===== src/rtl/res_stream_pkg.sv =====
// Shared constants, state encoding and read-address payload for the result stream sequencer.
package res_stream_pkg;

   localparam int unsigned BIT_WIDTH     = 16;
   localparam int unsigned NR_FILTERS    = 8;
   localparam int unsigned FILT_CNT_BITS = 3;
   localparam int unsigned NR_DATASET    = 512;
   localparam int unsigned DSET_CNT_BITS = 9;
   // One extra bit so a pointer past the last filter means "none left"
   localparam int unsigned PTR_BITS      = FILT_CNT_BITS + 1;
   localparam int unsigned LAT_CNT_BITS  = 2;

   typedef enum logic [6:0] {
      ST_IDLE = 7'b0000001,
      ST_SEEK = 7'b0000010,
      ST_READ = 7'b0000100,
      ST_WAIT = 7'b0001000,
      ST_SEND = 7'b0010000,
      ST_ACK  = 7'b0100000,
      ST_FIN  = 7'b1000000
   } state_e;

   typedef struct packed {
      logic [FILT_CNT_BITS-1:0] depth;
      logic [DSET_CNT_BITS-1:0] width;
   } res_addr_t;

endpackage


===== src/rtl/res_next_filter.sv =====
// Finds the lowest set mask bit at or above the pointer in a single cycle.
module res_next_filter
   import res_stream_pkg::*;
(
   input  logic [NR_FILTERS-1:0]    mask_i,
   input  logic [PTR_BITS-1:0]      ptr_i,
   output logic [FILT_CNT_BITS-1:0] idx_c_o,
   output logic                     found_c_o
);

   // Scan downwards so the last hit written is the lowest qualifying index
   always_comb begin
      idx_c_o   = '0;
      found_c_o = 1'b0;
      for (int i = NR_FILTERS - 1; i >= 0; i--) begin
         if (mask_i[i] && (PTR_BITS'(i) >= ptr_i)) begin
            idx_c_o   = FILT_CNT_BITS'(i);
            found_c_o = 1'b1;
         end
      end
   end

endmodule


===== src/rtl/res_stream_sequencer.sv =====
// Streams mask-selected filters from the Result RAM to the UART TX controller, then pulses done.
// Optional trailing checksum word when RES_STREAM_CHECKSUM_EN is defined.
module res_stream_sequencer
   import res_stream_pkg::*;
#(
   parameter int unsigned RAM_RD_LATENCY = 1
) (
   input  logic                     clk_i,
   input  logic                     rst_i,
   input  logic                     start_i,
   input  logic [NR_FILTERS-1:0]    filter_mask_i,
   output logic                     res_read_en_o,
   output logic [FILT_CNT_BITS-1:0] res_read_address_depth_o,
   output logic [DSET_CNT_BITS-1:0] res_read_address_width_o,
   input  logic [BIT_WIDTH-1:0]     res_data_out_i,
   input  logic                     tx_idle_i,
   output logic                     tx_start_o,
   output logic [BIT_WIDTH-1:0]     tx_data_o,
   output logic                     busy_o,
   output logic                     done_o
);

   state_e                   state_q, state_d;
   logic [NR_FILTERS-1:0]    mask_q, mask_d;
   logic [PTR_BITS-1:0]      ptr_q, ptr_d;
   res_addr_t                addr_q, addr_d;
   logic [LAT_CNT_BITS-1:0]  lat_q, lat_d;
   logic [BIT_WIDTH-1:0]     word_q, word_d;
   logic [BIT_WIDTH-1:0]     tx_data_q, tx_data_d;
   logic                     rd_en_q, rd_en_d;
   logic                     tx_start_q, tx_start_d;
   logic                     busy_q, busy_d;
   logic                     done_q, done_d;
`ifdef RES_STREAM_CHECKSUM_EN
   logic [BIT_WIDTH-1:0]     acc_q, acc_d;
   logic                     csum_q, csum_d;
   logic                     any_q, any_d;
`endif

   logic [FILT_CNT_BITS-1:0] next_idx_c;
   logic                     next_found_c;

   res_next_filter u_next_filter (
      .mask_i    (mask_q),
      .ptr_i     (ptr_q),
      .idx_c_o   (next_idx_c),
      .found_c_o (next_found_c)
   );

   // word_q stages the fetched word so tx_data only changes together with tx_start
   always_comb begin
      state_d    = state_q;
      mask_d     = mask_q;
      ptr_d      = ptr_q;
      addr_d     = addr_q;
      lat_d      = lat_q;
      word_d     = word_q;
      tx_data_d  = tx_data_q;
      rd_en_d    = 1'b0;
      tx_start_d = 1'b0;
      done_d     = 1'b0;
      busy_d     = busy_q;
`ifdef RES_STREAM_CHECKSUM_EN
      acc_d      = acc_q;
      csum_d     = csum_q;
      any_d      = any_q;
`endif
      unique case (state_q)
         ST_IDLE: begin
            if (start_i) begin
               mask_d  = filter_mask_i;
               ptr_d   = '0;
               busy_d  = 1'b1;
               state_d = ST_SEEK;
`ifdef RES_STREAM_CHECKSUM_EN
               acc_d   = '0;
               csum_d  = 1'b0;
               any_d   = 1'b0;
`endif
            end
         end
         ST_SEEK: begin
            if (next_found_c) begin
               addr_d.depth = next_idx_c;
               addr_d.width = '0;
               rd_en_d      = 1'b1;
               state_d      = ST_READ;
            end
`ifdef RES_STREAM_CHECKSUM_EN
            else if (any_q && !csum_q) begin
               word_d  = acc_q;
               csum_d  = 1'b1;
               state_d = ST_SEND;
            end
`endif
            else begin
               done_d  = 1'b1;
               busy_d  = 1'b0;
               state_d = ST_FIN;
            end
         end
         ST_READ: begin
            lat_d   = '0;
            state_d = ST_WAIT;
         end
         ST_WAIT: begin
            if (lat_q == LAT_CNT_BITS'(RAM_RD_LATENCY - 1)) begin
               word_d  = res_data_out_i;
               state_d = ST_SEND;
`ifdef RES_STREAM_CHECKSUM_EN
               acc_d   = acc_q + res_data_out_i;
               any_d   = 1'b1;
`endif
            end else begin
               lat_d = lat_q + LAT_CNT_BITS'(1);
            end
         end
         ST_SEND: begin
            if (tx_idle_i) begin
               tx_data_d  = word_q;
               tx_start_d = 1'b1;
               state_d    = ST_ACK;
            end
         end
         ST_ACK: begin
            if (!tx_idle_i) begin
`ifdef RES_STREAM_CHECKSUM_EN
               if (csum_q) begin
                  done_d  = 1'b1;
                  busy_d  = 1'b0;
                  state_d = ST_FIN;
               end else
`endif
               if (addr_q.width < DSET_CNT_BITS'(NR_DATASET - 1)) begin
                  addr_d.width = addr_q.width + DSET_CNT_BITS'(1);
                  rd_en_d      = 1'b1;
                  state_d      = ST_READ;
               end else begin
                  mask_d[addr_q.depth] = 1'b0;
                  ptr_d   = PTR_BITS'(addr_q.depth) + PTR_BITS'(1);
                  state_d = ST_SEEK;
               end
            end
         end
         ST_FIN: begin
            state_d = ST_IDLE;
         end
         default: begin
            state_d = ST_IDLE;
         end
      endcase
   end

   always_ff @(posedge clk_i) begin
      if (rst_i) begin
         state_q    <= ST_IDLE;
         mask_q     <= '0;
         ptr_q      <= '0;
         addr_q     <= '0;
         lat_q      <= '0;
         word_q     <= '0;
         tx_data_q  <= '0;
         rd_en_q    <= 1'b0;
         tx_start_q <= 1'b0;
         busy_q     <= 1'b0;
         done_q     <= 1'b0;
`ifdef RES_STREAM_CHECKSUM_EN
         acc_q      <= '0;
         csum_q     <= 1'b0;
         any_q      <= 1'b0;
`endif
      end else begin
         state_q    <= state_d;
         mask_q     <= mask_d;
         ptr_q      <= ptr_d;
         addr_q     <= addr_d;
         lat_q      <= lat_d;
         word_q     <= word_d;
         tx_data_q  <= tx_data_d;
         rd_en_q    <= rd_en_d;
         tx_start_q <= tx_start_d;
         busy_q     <= busy_d;
         done_q     <= done_d;
`ifdef RES_STREAM_CHECKSUM_EN
         acc_q      <= acc_d;
         csum_q     <= csum_d;
         any_q      <= any_d;
`endif
      end
   end

   assign res_read_en_o            = rd_en_q;
   assign res_read_address_depth_o = addr_q.depth;
   assign res_read_address_width_o = addr_q.width;
   assign tx_start_o               = tx_start_q;
   assign tx_data_o                = tx_data_q;
   assign busy_o                   = busy_q;
   assign done_o                   = done_q;

endmodule


===== config.mk =====
export PLATFORM = ihp-sg13g2
export DESIGN_NAME = res_stream_sequencer
export DESIGN_NICKNAME = d
export VERILOG_FILES = /design/src/rtl/res_stream_pkg.sv /design/src/rtl/res_next_filter.sv /design/src/rtl/res_stream_sequencer.sv
export SDC_FILE = /design/constraint.sdc
export NUM_CORES = 1
export LEC_CHECK = 0
export ABC_AREA = 1
export ABC_CLOCK_PERIOD_IN_PS = 4400
export BUFFER_PORTS_ARGS = -buffer_cell sg13g2_buf_1
export CORE_ASPECT_RATIO = 1.75
export CORE_UTILIZATION = 61
export DETAILED_ROUTE_END_ITERATION = 8
export GPL_TIMING_DRIVEN = 0
export PLACE_DENSITY = 0.87
export REMOVE_ABC_BUFFERS = 1
export SLEW_MARGIN = 20
export SYNTH_ARGS = -nofsm -noshare
export SYNTH_HDL_FRONTEND = slang
export SYNTH_SLANG_ARGS = --single-unit

===== constraint.sdc =====
create_clock -name clk_i -period 4.4 [get_ports clk_i]
set_clock_uncertainty 0.15 [all_clocks]
set_input_delay 0.44 -clock clk_i [delete_from_list [all_inputs] [get_ports clk_i]]
set_output_delay 0.44 -clock clk_i [all_outputs]
set_load 0.01 [all_outputs]

# Yosys cells after proc, flatten, opt, wreduce, memory -nomap -nowiden
# Cells that the tools add are included.
# classes
addsub	3
magnitude_cmp	11
n_eq_ne	15
n_mux	48
n_bitwise	4
reduce_logical	24
# ops
op	count
$pmux W7 S6	1
$mux W7	5
$mux W3	9
$mux W9	3
$mux W8	3
$ne A2 B2 Y1 const B	9
$pmux W9 S2	1
$ge A3 B4 Y1 const A	4
$mux W1	16
$pmux W8 S2	1
$mux W4	3
$reduce_and A4 Y1	3
$add A9 B1 Y9 const B	1
$logic_and A1 B1 Y1	9
$lt A9 B9 Y1 const B	1
$and A8 B8 Y8	1
$ge A1 B4 Y1 const A	2
$ge A2 B4 Y1 const A	2
$not A8 Y8	1
$pmux W4 S2	1
$reduce_and A2 Y1	4
$reduce_bool A2 Y1	4
$eq A7 B1 Y1 const B	1
$eq A7 B2 Y1 const B	1
16 further kinds	19
# totals
register_bits	69
input_bits	28
out_inout_bits	32
elab_cells	117

# Longest topological paths before layout
# Gate-level depths: netlist of run 1.
# logic_depth
depth_word	12
ltp_mapped	12
mapped_depth_nobuf	12

# Hierarchy
# Synthesis of run 1 repeated with hierarchy kept, for this count alone.
# hier_totals
hier_cells	436
hier_area_um2	6448.3
# by_module_without_submodules
mod	n_inst	cells_each	area_each_um2	seq_area_each_um2
res_stream_sequencer	1	402	6154.3	3380.2
res_next_filter	1	34	293.9	0.0

# Worst setup path before layout of run 1
# OpenSTA, ideal clock, no wires.
# synth_timing
path_type	reg2reg
start	reg addr_q (netlist bit res_read_address_width_o[0])
end	reg mask_q[5]
setup_time_ns	0.118
arrival_ns	1.185
required_time_ns	4.132
path_slack_ns	2.946
path_stages_with_launch	13
path_buffers	1
period_less_slack_ns	1.454
path_cell_list	dfrbpq_1 > nand2_2 > nor3_2 > nand2_2 > nor2b_2 > nand3_1 > nor2_2 > nor2_2 > nor2b_2 > buf_8 > nand2_1 > nand2_1 > nor2_1
# synth_via
elab_chain_cells	3
# synth_lines
item	line_no	text
start, declared	res_stream_sequencer.sv:26	res_addr_t addr_q, addr_d;
start signal, assigned	res_stream_sequencer.sv:176	addr_q <= addr_d;
$lt A9 B9 Y1	res_stream_sequencer.sv:134	if (addr_q.width < DSET_CNT_BITS'(NR_DATASET - 1)) begin
$ne A2 B2 Y1 (no line)	--	
$reduce_and A4 Y1 (no line)	--	
end signal, assigned	res_stream_sequencer.sv:174	mask_q <= mask_d;
end, declared	res_stream_sequencer.sv:24	logic [NR_FILTERS-1:0] mask_q, mask_d;
# Every way passes these cells.
# A chain may end at the register's enable or synchronous reset.

# Worst setup path after layout of run 1
# layout_timing
start	reg state_q[2]
end	reg mask_q[1]
# layout_via
elab_chain_cells	3
elab_cells_between_ends	8
cone_classes	eq/ne: 5; mux: 1; reduce/logical: 2
# layout_lines
item	line_no	text
start, declared	res_stream_sequencer.sv:23	state_e state_q, state_d;
start signal, assigned	res_stream_sequencer.sv:173	state_q <= state_d;
$eq A7 B1 Y1 or $eq A7 B6 Y1 (tied branches)	res_stream_sequencer.sv:68	unique case (state_q)
$ne A2 B2 Y1 (no line) or $reduce_bool A2 Y1 (tied branches)	--	
$reduce_and A4 Y1 (no line)	--	
# Several ways; a longest one is shown, not always the timed one.

==> impl_metrics.sql, run 1 <==
INSERT INTO impl_metrics (metric_group, metric, value, unit) VALUES
('grt', 'number_of_antenna_violations_at_the_first_check_in_global_routing', '0', ''),
('detailed_routing', 'drt-total-wl', '12600', 'um'),
('status', 'status', 'finished, violations left', ''),
('clock_tree', 'post-cts-setup-buffers', '0', ''),
('logic_synthesis', 'post-synth-top-area-fraction', '0.522', ''),
('logic_synthesis', 'ys.warnings.count', '1', ''),
('clock_tree', 'cts.htree.levels', '4', ''),
('detailed_routing', 'drt-initial-drc-count', '225', ''),
('sta', 'finalSetupTns', '0', 'ns'),
('worst_setup_path', 'crit_fanout', '8', ''),
('detailed_routing', 'detail_route.first_pass.iterations', '4', ''),
('sta', 'tightest_slew', '0.437', 'ns'),
('clock_tree', 'clock_tree.buffer_depth', '2', ''),
('job', 'max-cap-violations', '0', ''),
('worst_setup_path', 'critical_path_arrival', '2.06', 'ns'),
('sta', 'final-setup-viol-count', '0', ''),
('place', 'port_buffers', '59', ''),
('sta', 'fanout_violations', '1', ''),
('place', 'post_dp_cell_area', '7460', 'um2'),
('logic_synthesis', 'synth_top_flop_cell', 'sg13g2_dfrbpq_1', ''),
('detailed_routing', 'via_count', '3393', ''),
('grt', 'grt_start_max_net_pins', '17', ''),
('detailed_routing', 'vias_per_cell', '5.49', ''),
('sta', 'timing_hold_violations_final', '0', ''),
('clock_tree', 'clock-sinks', '69', ''),
('clock_tree', 'worst_skew_late_latency', '0.33', 'ns'),
('logic_synthesis', 'yosys.cell_count.top_type', 'sg13g2_dfrbpq_1', ''),
('clock_tree', 'cts_inserted_buffers', '17', ''),
('sta', 'layout_min_cycle_time', '1.99', 'ns'),
('floorplan', 'initial_utilization', '0.634', ''),
('floorplan', 'die_h', '171', 'um'),
('place', 'dp_hpwl', '10000', 'um'),
('layout', 'antenna-diode-count', '0', ''),
('detailed_routing', 'post_drt_antenna_nets', '0', ''),
('clock_tree', 'cts-root-buf', 'sg13g2_buf_4', ''),
('logic_synthesis', 'synthTopCellsByArea', 'sg13g2_dfrbpq_1 52%, sg13g2_a21oi_1 9.1%, sg13g2_nand2_1 7.5%', ''),
('clock_tree', 'cts_clk_pin_slew_worst_paths', '0.03', 'ns'),
('worst_setup_path', 'timing.critical_path.required', '4.47', 'ns'),
('detailed_routing', 'wl_per_cell', '20.4', 'um'),
('power_and_ir_drop', 'p_total', '0.00174', 'W'),
('sta', 'rsz0062_at_grt', 'no', ''),
('power_and_ir_drop', 'irDropWorstVdd', '0.00191', 'V'),
('detailed_routing', 'routed-wl-metal3', '4370', 'um'),
('sta', 'timing.final.max_slew_violations', '0', ''),
('floorplan', 'chipWidth', '113', 'um'),
('sta', 'worst_case_headroom_to_the_max_slew_limit', '0.826', ''),
('worst_setup_path', 'startpoint_type', 'register', ''),
('grt', 'global_route.overflow_total', '0', ''),
('grt', 'global_route_wire_length_before_repair', '20000', 'um'),
('logic_synthesis', 'post_synth.cell_area_avg', '14.4', 'um2'),
('logic_synthesis', 'post_synth_most_frequent_cells', '69 x sg13g2_dfrbpq_1, 67 x sg13g2_nand2_1, 66 x sg13g2_inv_1', ''),
('clock_tree', 'post_cts.resized_instances', '0', ''),
('logic_synthesis', 'seq_area_frac_synth', '0.522', ''),
('sta', 'f_max', '503', 'MHz'),
('sta', 'finalCritPeriodShare', '0.452', ''),
('layout', 'finalInstanceArea', '7910', 'um2'),
('floorplan', 'dieArea', '19300', 'um2'),
('clock_tree', 'tritoncts', 'done', ''),
('status', 'violated_checks', 'fanout limit', ''),
('power_and_ir_drop', 'power_density', '221', 'nW/um2'),
('worst_setup_path', 'crit_type', 'register to register', ''),
('logic_synthesis', 'yosys_register_bits', '69', ''),
('logic_synthesis', 'synthesis.instances', '451', ''),
('layout', 'drive_gt1_frac', '0.0469', ''),
('power_and_ir_drop', 'power_leakage', '181', 'nW'),
('clock_tree', 'cts_hold_buf', '0', ''),
('worst_setup_path', 'crit_path_end_kind', 'register', ''),
('logic_synthesis', 'synthDominantAreaCellType', 'sg13g2_dfrbpq_1', ''),
('grt', 'grt_pass1_vias', '3100', ''),
('place', 'finalWeightedCongestion', '0.508', ''),
('detailed_routing', 'metal4_length', '838', 'um'),
('floorplan', 'fp-row-count', '35', ''),
('floorplan', 'placeableCoreArea', '10200', 'um2'),
('hold_path', 'hold_path_class', 'primary input to register', ''),
('floorplan', 'boundaryPins', '60', ''),
('layout', 'nets', '637', ''),
('layout', 'layout-area-overhead-vs-synth', '22.0', '%'),
('detailed_routing', 'metal2Wirelength', '7420', 'um'),
('floorplan', 'floorplan.tapcells', '0', ''),
('grt', 'globalRouteTotalUtil', '0.0955', ''),
('detailed_routing', 'drc_errors', '0', ''),
('logic_synthesis', 'post_synth_num_cell_types', '26', ''),
('logic_synthesis', 'syn_area', '6480', 'um2');
## flip-flops by register name, indices dropped and copies added, names as in the netlist
name                      flops
busy_o                        1
done_o                        1
lat_q                         2
mask_q                        8
ptr_q                         4
res_read_address_depth_o      3
res_read_address_width_o      9
res_read_en_o                 1
state_q                       7
tx_data_o                    16
tx_start_o                    1
word_q                       16
## metrics by stage
stage	worst slack, ns	hold slack (ns)	std cells	utilization
finish	2.41	0.114	618	0.773
floorplan	2.63	0.125	503	-
CTS	2.40	0.0998	618	0.773
global route	2.18	0.0932	618	0.773
detailed placement	2.25	0.127	590	0.729
global placement	2.16	0.124	562	0.709
## routing by layer
| layer | track usage | share of wire | vias up |
|---|---|---|---|
| Metal1 | - | - | 1771 |
| Metal2 | 0.284 | 0.59 | 1478 |
| Metal3 | 0.114 | 0.35 | 144 |
| Metal4 | 0.00417 | 0.066 | 0 |
| Metal5 | 0 | 0 | - |
## placed cells by master, fill, tap and decap left out
cell type	count
sg13g2_o21ai_1	39
sg13g2_tiehi	69
sg13g2_or2_1	1
sg13g2_inv_1	77
sg13g2_nand3_1	19
sg13g2_nand4_1	6
sg13g2_buf_8	16
sg13g2_nor2_2	3
sg13g2_nand2_2	3
sg13g2_xnor2_1	1
sg13g2_dfrbpq_1	69
sg13g2_nand3b_1	3
sg13g2_buf_4	1
sg13g2_nor2_1	48
sg13g2_a21oi_1	65
sg13g2_nor4_1	2
sg13g2_nor3_2	2
sg13g2_and2_1	1
sg13g2_inv_2	1
sg13g2_nand2b_1	9
sg13g2_a221oi_1	1
sg13g2_nor3_1	13
sg13g2_nand2_1	67
sg13g2_nor2b_2	2
sg13g2_buf_1	87
sg13g2_nor4_2	1
sg13g2_nor2b_1	12
## path summary, 6_finish.rpt
kind | startpoint | end | slack [ns] | cells past startpoint
worst max-delay path | state_q[2] | mask_q[1] | 2.41 | 13
worst min-delay path | res_data_out_i[7] | word_q[7] | 0.11 | 3
worst max register to register | state_q[2] | mask_q[1] | 2.41 | 13
worst min register to register | tx_data_o[10] | tx_data_o[10] | 0.13 | 2
## kinds of logic after synthesis
group                     share of synthesized area
buffers and inverters                        0.0795
and+or+nand+nor                               0.248
other                                       0.00112
xor gates and xnor gates                    0.00224
DFF                                           0.522
AOI/OAI and AO/OA                             0.148
## final cells by class
type                       instances  area (um2)
clock inverter                    11        59.9
sequential                        69        3380
inverter                          67         367
clock buffer                      17         392
multi-input combinational        298        2580
fill                             482        2320
tie                               69         501
timing repair buffer              87         631
## worst max-delay path, stage by stage (launching register included)
cell             delay (ns)
sg13g2_dfrbpq_1        0.20
sg13g2_nor2_1          0.08
sg13g2_nand2_1         0.06
sg13g2_nor2_1          0.04
sg13g2_buf_1           0.13
sg13g2_buf_1           0.18
sg13g2_nand2_1         0.12
sg13g2_nand2_1         0.12
sg13g2_nor2_1          0.24
sg13g2_nor2b_2         0.20
sg13g2_buf_1           0.19
sg13g2_nand2_1         0.09
sg13g2_nand2_1         0.04
sg13g2_nor2_1          0.04
## where the power goes
part / internal [W] / switching (W) / total, W
combinational: 0.000111 / 0.000201 / 0.000312
clock: 0.000281 / 0.000177 / 0.000458
sequential: 0.000943 / 0.0000302 / 0.000973
No activity file was read; power rests on OpenSTA's default activity.
==> inputs of run 2 (changes only) <==
ABC_CLOCK_PERIOD_IN_PS = 1670   (was 4400)
CORE_UTILIZATION = 51   (was 61)
PLACE_DENSITY = 0.77   (was 0.87)
clock period = 1.67 ns   (was 4.4 ns; I/O delays follow)
==> impl_metrics.sql, run 2 (synthesized netlist as in run 1, its figures left out) <==
INSERT INTO impl_metrics (metric_group, metric, value, unit) VALUES
('clock_tree', 'cts-root-buf', 'sg13g2_buf_8', ''),
('sta', 'fanout_violations', '1', ''),
('hold_path', 'hold_path_class', 'primary input to register', ''),
('floorplan', 'initial_utilization', '0.520', ''),
('detailed_routing', 'drc_errors', '0', ''),
('worst_setup_path', 'r2r_start', 'res_read_address_width_o[1]', ''),
('clock_tree', 'clock_tree.buffer_depth', '2', ''),
('sta', 'layout_min_cycle_time', '1.59', 'ns'),
('sta', 'worst_case_headroom_to_the_max_slew_limit', '0.863', ''),
('worst_setup_path', 'ff2ff_setup_slack', '0.08', 'ns'),
('grt', 'global_route_wire_length_before_repair', '21900', 'um'),
('floorplan', 'dieArea', '22100', 'um2'),
('worst_setup_path', 'worst_path_dominant_cell_family', 'simple AND/OR/NAND/NOR gates', ''),
('grt', 'global_route.overflow_total', '0', ''),
('clock_tree', 'cts_clk_pin_slew_worst_paths', '0.03', 'ns'),
('place', 'finalWeightedCongestion', '0.510', ''),
('power_and_ir_drop', 'power_leakage', '280', 'nW'),
('worst_setup_path', 'standard_cell_with_the_maximum_stage_delay_on_the_critical_path', 'sg13g2_dfrbpq_2', ''),
('sta', 'final.setup.worst_slack', '0.0783', 'ns'),
('floorplan', 'die_h', '184', 'um'),
('detailed_routing', 'drt-initial-drc-count', '214', ''),
('layout', 'layout.filler_cells', '577', ''),
('sta', 'timing.final.max_slew_violations', '0', ''),
('detailed_routing', 'metal2Wirelength', '8060', 'um'),
('layout', 'stdcell_count', '663', ''),
('clock_tree', 'cts_inserted_buffers', '17', ''),
('worst_setup_path', 'crit_path_end_kind', 'register', ''),
('clock_tree', 'cts.htree.levels', '4', ''),
('worst_setup_path', 'crit_type', 'register to register', ''),
('detailed_routing', 'topRoutingLayerUsed', 'Metal4', ''),
('place', 'dp_slack', '-0.254', 'ns'),
('worst_setup_path', 'timing.critical_path.required', '1.70', 'ns'),
('sta', 'tightest_slew', '0.343', 'ns'),
('worst_setup_path', 'crit_path_max_cell_delay', '0.21', 'ns'),
('layout', 'layout-area-overhead-vs-synth', '37.7', '%'),
('floorplan', 'floorplan.tapcells', '0', ''),
('detailed_routing', 'metal4_length', '1070', 'um'),
('detailed_routing', 'routed-wl-metal3', '4650', 'um'),
('detailed_routing', 'via_count', '3546', ''),
('layout', 'antenna-diode-count', '0', ''),
('place', 'dp_hpwl', '10000', 'um'),
('detailed_routing', 'vias_per_cell', '5.35', ''),
('sta', 'f_max', '628', 'MHz'),
('layout', 'layout_commonest_cell', 'sg13g2_buf_1', ''),
('worst_setup_path', 'cp-startpoint', 'res_read_address_width_o[1]', ''),
('worst_setup_path', 'worstPathBufferInverterCount', '2', ''),
('grt', 'globalRouteTotalUtil', '0.0903', ''),
('place', 'dp.cells', '593', ''),
('worst_setup_path', 'startpoint_type', 'register', ''),
('detailed_routing', 'wl_per_cell', '20.8', 'um'),
('clock_tree', 'worst_skew_late_latency', '0.30', 'ns'),
('worst_setup_path', 'crit_chain', 'nand2_2 -> nor3_2 -> nand2_2 -> nor2b_2 -> nand3_1 -> buf_4 -> nor2_2 -> nor2_2 -> nor2b_2 -> buf_8 -> nand2b_1 -> nand2_1 -> nor2_1', ''),
('job', 'max-cap-violations', '0', ''),
('grt', 'grt_start_max_net_pins', '17', ''),
('detailed_routing', 'detail_route.first_pass.iterations', '4', ''),
('worst_setup_path', 'critical_path_arrival', '1.62', 'ns'),
('floorplan', 'fp-row-count', '39', ''),
('layout', 'mostFrequentLayoutCells', '101 x sg13g2_buf_1, 74 x sg13g2_inv_1, 69 x sg13g2_tiehi, 66 x sg13g2_dfrbpq_1, 64 x sg13g2_a21oi_1', ''),
('power_and_ir_drop', 'irDropWorstVdd', '0.00537', 'V'),
('layout', 'multi_input_comb_area', '2630', 'um2'),
('layout', 'seq_area', '3390', 'um2'),
('power_and_ir_drop', 'power_density', '632', 'nW/um2'),
('detailed_routing', 'post_drt_antenna_nets', '0', ''),
('sta', 'final-setup-viol-count', '0', ''),
('layout', 'nets', '682', ''),
('sta', 'rsz0062_at_grt', 'yes', ''),
('status', 'violated_checks', 'fanout limit', ''),
('worst_setup_path', 'crit_fanout', '8', ''),
('sta', 'worst_hold_slack', '0.0143', 'ns'),
('place', 'port_buffers', '59', ''),
('layout', 'drive_gt1_frac', '0.0860', ''),
('grt', 'number_of_antenna_violations_at_the_first_check_in_global_routing', '0', ''),
('status', 'status', 'finished, violations left', ''),
('sta', 'finalCritPeriodShare', '0.953', ''),
('detailed_routing', 'drt-total-wl', '13800', 'um'),
('power_and_ir_drop', 'p_total', '0.00564', 'W'),
('sta', 'timing_hold_violations_final', '0', ''),
('floorplan', 'placeableCoreArea', '12500', 'um2'),
('clock_tree', 'clock-sinks', '69', ''),
('floorplan', 'chipWidth', '120', 'um'),
('hold_path', 'holdCritStartpoint', 'start_i', ''),
('clock_tree', 'tritoncts', 'done', ''),
('floorplan', 'boundaryPins', '60', ''),
('grt', 'grt_pass1_vias', '3450', ''),
('sta', 'finalSetupTns', '0', 'ns');
## run 2: cell count changes in the layout (fill, tap and decap cells not counted), sizes merged
cell	before	now
buf	104	129
dlygate4sd3	0	20
## run 2: timing repair
item	4_1_cts	5_1_grt
hold endpoints to repair	18	0
setup endpoints to repair	35	40
pin swaps	3	12
gates resized for setup	17	15
setup buffers	4	19
hold buffers	20	0
## run 2: final timing paths
kind                    to  depth (start not counted)
max reg2reg      mask_q[3]                         13
min reg2reg  tx_data_o[11]                          2
max              mask_q[3]                         13
min             state_q[0]                          3
## run 2: power by group
part           internal, W  switching [W]
logic             0.000450       0.000574
registers          0.00249      0.0000846
clock network      0.00145       0.000590
## run 2: metal layers
layer	GRT usage	vias up
Metal1	-	1857
Metal2	0.256	1561
Metal3	0.114	128
Metal4	0.00712	0
Metal5	0	-
## run 2: layout make-up
| class | count | area share |
|---|---|---|
| Tie cell | 69 | 0.0561 |
| Multi-Input combinational cell | 298 | 0.295 |
| Clock buffer | 17 | 0.0840 |
| Sequential cell | 69 | 0.379 |
| Clock inverter | 11 | 0.00671 |
| Timing Repair Buffer | 132 | 0.137 |
| Inverter | 67 | 0.0417 |
## run 2: tightest hold or removal path, delay by kind of cell
family                 cells  cell delay [ns]
buffers and inverters      1             0.05
AND/OR/NAND/NOR            2             0.19
## run 2: stage by stage
step | cell area (um2) | utilization
2_1_floorplan | 6820 | -
4_1_cts | 8710 | 0.699
3_5_place_dp | 7480 | 0.600
3_3_place_gp | 7250 | 0.582
6_report | 8920 | 0.716
5_1_grt | 8920 | 0.716
==> inputs of run 3 (changes only) <==
CORE_MARGIN = 20   (was not set)
SETUP_SLACK_MARGIN = 0.02   (was not set)
SYNTH_HIERARCHICAL = 1   (was not set)
==> impl_metrics.sql, run 3 <==
INSERT INTO impl_metrics (metric_group, metric, value, unit) VALUES
('status', 'status', 'finished, violations left', ''),
('status', 'violated_checks', 'fanout limit', ''),
('logic_synthesis', 'yosys.cell_count.top_type', 'sg13g2_inv_1', ''),
('logic_synthesis', 'post_synth_num_cell_types', '28', ''),
('grt', 'number_of_antenna_violations_at_the_first_check_in_global_routing', '0', ''),
('detailed_routing', 'post_drt_antenna_nets', '0', ''),
('logic_synthesis', 'yosys_register_bits', '69', ''),
('place', 'dp_slack', '-0.207', 'ns'),
('logic_synthesis', 'synthesis.instances', '436', ''),
('worst_setup_path', 'timing.critical_path.required', '1.69', 'ns'),
('floorplan', 'boundaryPins', '60', ''),
('clock_tree', 'clock-sinks', '69', ''),
('sta', 'worst_hold_slack', '0.0191', 'ns'),
('floorplan', 'floorplan.tapcells', '0', ''),
('layout', 'nets', '673', ''),
('place', 'port_buffers', '59', ''),
('sta', 'timing_hold_violations_final', '0', ''),
('place', 'dp_hpwl', '9760', 'um'),
('hold_path', 'worst_hold_path.num_cells', '5', ''),
('layout', 'final_util', '0.743', ''),
('detailed_routing', 'via_count', '3340', ''),
('layout', 'multi_input_comb_area', '2540', 'um2'),
('logic_synthesis', 'synthTopCellsByArea', 'sg13g2_dfrbpq_1 52%, sg13g2_a21oi_1 7.7%, sg13g2_inv_1 6.4%', ''),
('grt', 'global_route.overflow_total', '0', ''),
('detailed_routing', 'vias_per_cell', '5.11', ''),
('worst_setup_path', 'critical_path_arrival', '1.61', 'ns'),
('worst_setup_path', 'worst_r2r_path_depth', '12', ''),
('worst_setup_path', 'standard_cell_with_the_maximum_stage_delay_on_the_critical_path', 'sg13g2_dfrbpq_2', ''),
('power_and_ir_drop', 'power_leakage', '257', 'nW'),
('logic_synthesis', 'synth_xor_xnor_area_share', '0', ''),
('floorplan', 'chipWidth', '125', 'um'),
('detailed_routing', 'drt-total-wl', '13200', 'um'),
('sta', 'final-setup-viol-count', '0', ''),
('layout', 'antenna-diode-count', '0', ''),
('layout', 'seq_area', '3390', 'um2'),
('layout', 'drive_gt1_frac', '0.133', ''),
('clock_tree', 'tritoncts', 'done', ''),
('hold_path', 'hold_path_class', 'primary input to register', ''),
('detailed_routing', 'drt-initial-drc-count', '173', ''),
('floorplan', 'fp-row-count', '38', ''),
('worst_setup_path', 'startpoint_type', 'register', ''),
('grt', 'global_route_wire_length_before_repair', '21100', 'um'),
('worst_setup_path', 'crit_chain', 'nand2_2 -> nor2b_2 -> nand3_1 -> nor3_2 -> nand3_1 -> nand3_1 -> buf_4 -> nand2_2 -> buf_8 -> nand2_1 -> nand2_1 -> nor2_1', ''),
('detailed_routing', 'drc_errors', '0', ''),
('sta', 'finalCritPeriodShare', '0.949', ''),
('power_and_ir_drop', 'power_density', '645', 'nW/um2'),
('clock_tree', 'cts-root-buf', 'sg13g2_buf_8', ''),
('floorplan', 'placeableCoreArea', '12100', 'um2'),
('sta', 'layout_min_cycle_time', '1.59', 'ns'),
('worst_setup_path', 'crit_path_end_kind', 'register', ''),
('clock_tree', 'cts_clk_pin_slew_worst_paths', '0.03', 'ns'),
('sta', 'rsz0062_at_grt', 'yes', ''),
('floorplan', 'die_h', '189', 'um'),
('place', 'finalWeightedCongestion', '0.524', ''),
('floorplan', 'dieArea', '23600', 'um2'),
('detailed_routing', 'wl_per_cell', '20.1', 'um'),
('logic_synthesis', 'synth_top_flop_cell', 'sg13g2_dfrbpq_1', ''),
('layout', 'layout_commonest_cell', 'sg13g2_buf_1', ''),
('logic_synthesis', 'synthDominantAreaCellType', 'sg13g2_dfrbpq_1', ''),
('worst_setup_path', 'crit_fanout', '8', ''),
('layout', 'mostFrequentLayoutCells', '103 x sg13g2_buf_1, 85 x sg13g2_inv_1, 69 x sg13g2_tiehi, 65 x sg13g2_dfrbpq_1, 53 x sg13g2_a21oi_1', ''),
('logic_synthesis', 'post_synth_and_or_nand_nor_area_fraction', '0.240', ''),
('logic_synthesis', 'post_synth_most_frequent_cells', '76 x sg13g2_inv_1, 69 x sg13g2_dfrbpq_1, 55 x sg13g2_a21oi_1', ''),
('sta', 'tightest_slew', '0.231', 'ns'),
('grt', 'grt_pass1_vias', '3248', ''),
('sta', 'timing.final.max_slew_violations', '0', ''),
('worst_setup_path', 'ff2ff_setup_slack', '0.08', 'ns'),
('power_and_ir_drop', 'irDropWorstVdd', '0.00697', 'V'),
('layout', 'layout-area-overhead-vs-synth', '39.8', '%'),
('logic_synthesis', 'post_synth.cell_area_avg', '14.8', 'um2'),
('logic_synthesis', 'post-synth-top-area-fraction', '0.524', ''),
('worst_setup_path', 'crit_type', 'register to register', ''),
('logic_synthesis', 'syn_area', '6450', 'um2'),
('worst_setup_path', 'crit_path_max_cell_delay', '0.19', 'ns'),
('clock_tree', 'cts.htree.levels', '4', ''),
('logic_synthesis', 'ys.warnings.count', '4', ''),
('floorplan', 'initial_utilization', '0.531', ''),
('logic_synthesis', 'dominant_combinational_cell_family_by_area_after_synthesis', 'simple AND/OR/NAND/NOR gates', ''),
('clock_tree', 'worst_skew_late_latency', '0.30', 'ns'),
('clock_tree', 'cts_inserted_buffers', '17', ''),
('clock_tree', 'clock_tree.buffer_depth', '2', ''),
('grt', 'globalRouteTotalUtil', '0.0806', ''),
('grt', 'grt_start_max_net_pins', '17', ''),
('worst_setup_path', 'worst_path_most_repeated_cell', 'sg13g2_nand3_1', ''),
('sta', 'f_max', '631', 'MHz'),
('sta', 'worst_case_headroom_to_the_max_slew_limit', '0.908', ''),
('logic_synthesis', 'synth_compound_area_frac', '0.143', ''),
('sta', 'fanout_violations', '1', ''),
('job', 'max-cap-violations', '0', ''),
('detailed_routing', 'detail_route.first_pass.iterations', '4', ''),
('sta', 'final.setup.worst_slack', '0.0845', 'ns'),
('layout', 'layout.filler_cells', '562', ''),
('logic_synthesis', 'seq_area_frac_synth', '0.524', ''),
('logic_synthesis', 'synth_mux_area_frac', '0', '');
-- run 3: worst max-delay path, delay by kind of cell (launching register included) --
family / cells / cell delay (ns)
buf+inv: 2 / 0.23
flops: 1 / 0.19
simple gates: 10 / 0.91
-- run 3: routing by layer --
metal   GRT usage  up-vias  wire length [um]
Metal1          -     1820                 -
Metal2      0.239     1448              7950
Metal3      0.100       68              4720
Metal4          0        4               448
Metal5          0        -                38
-- run 3: kinds of logic after synthesis --
group	Yosys count
buf+inv	96
flops	69
compound gates	101
other cells	1
simple gates	169
-- run 3: path summary, 6_finish.rpt --
kind                                from                          end
max          res_read_address_width_o[0]  res_read_address_width_o[4]
min reg2reg                tx_data_o[13]                tx_data_o[13]
max reg2reg  res_read_address_width_o[0]  res_read_address_width_o[4]
min                     filter_mask_i[6]                    mask_q[6]
-- run 3: repair_timing --
action,CTS,global route
endpoints found under the hold margin,20,0
setup buffers,12,21
setup endpoints to repair,34,48
resized for setup,17,33
pin swaps,4,15
hold buffers,20,0
-- run 3: stage by stage --
step                      area, um2  TNS [ns]  std cells  total power [W]
after floorplan                6790    -0.343        487          0.00327
after global placement         7220    -25.13        546          0.00346
after detailed placement       7440     -3.70        577          0.00353
after CTS                      8720         0        636          0.00571
after global routing           9010   -0.0737        654          0.00605
final                          9010         0        654          0.00581
-- run 3: report_power, final --
part           internal [W]  switching [W]  total [W]
registers           0.00250      0.0000729    0.00257
logic              0.000533       0.000659    0.00119
clock network       0.00145       0.000593    0.00204
total               0.00448        0.00132    0.00581
-- run 3: cell type report --
type                            count  share of cell area
Tie cell                           69              0.0556
Timing Repair Buffer              139               0.147
Multi-Input combinational cell    270               0.282
Sequential cell                    69               0.376
Inverter                           79              0.0499
Clock inverter                     11             0.00664
Clock buffer                       17              0.0831
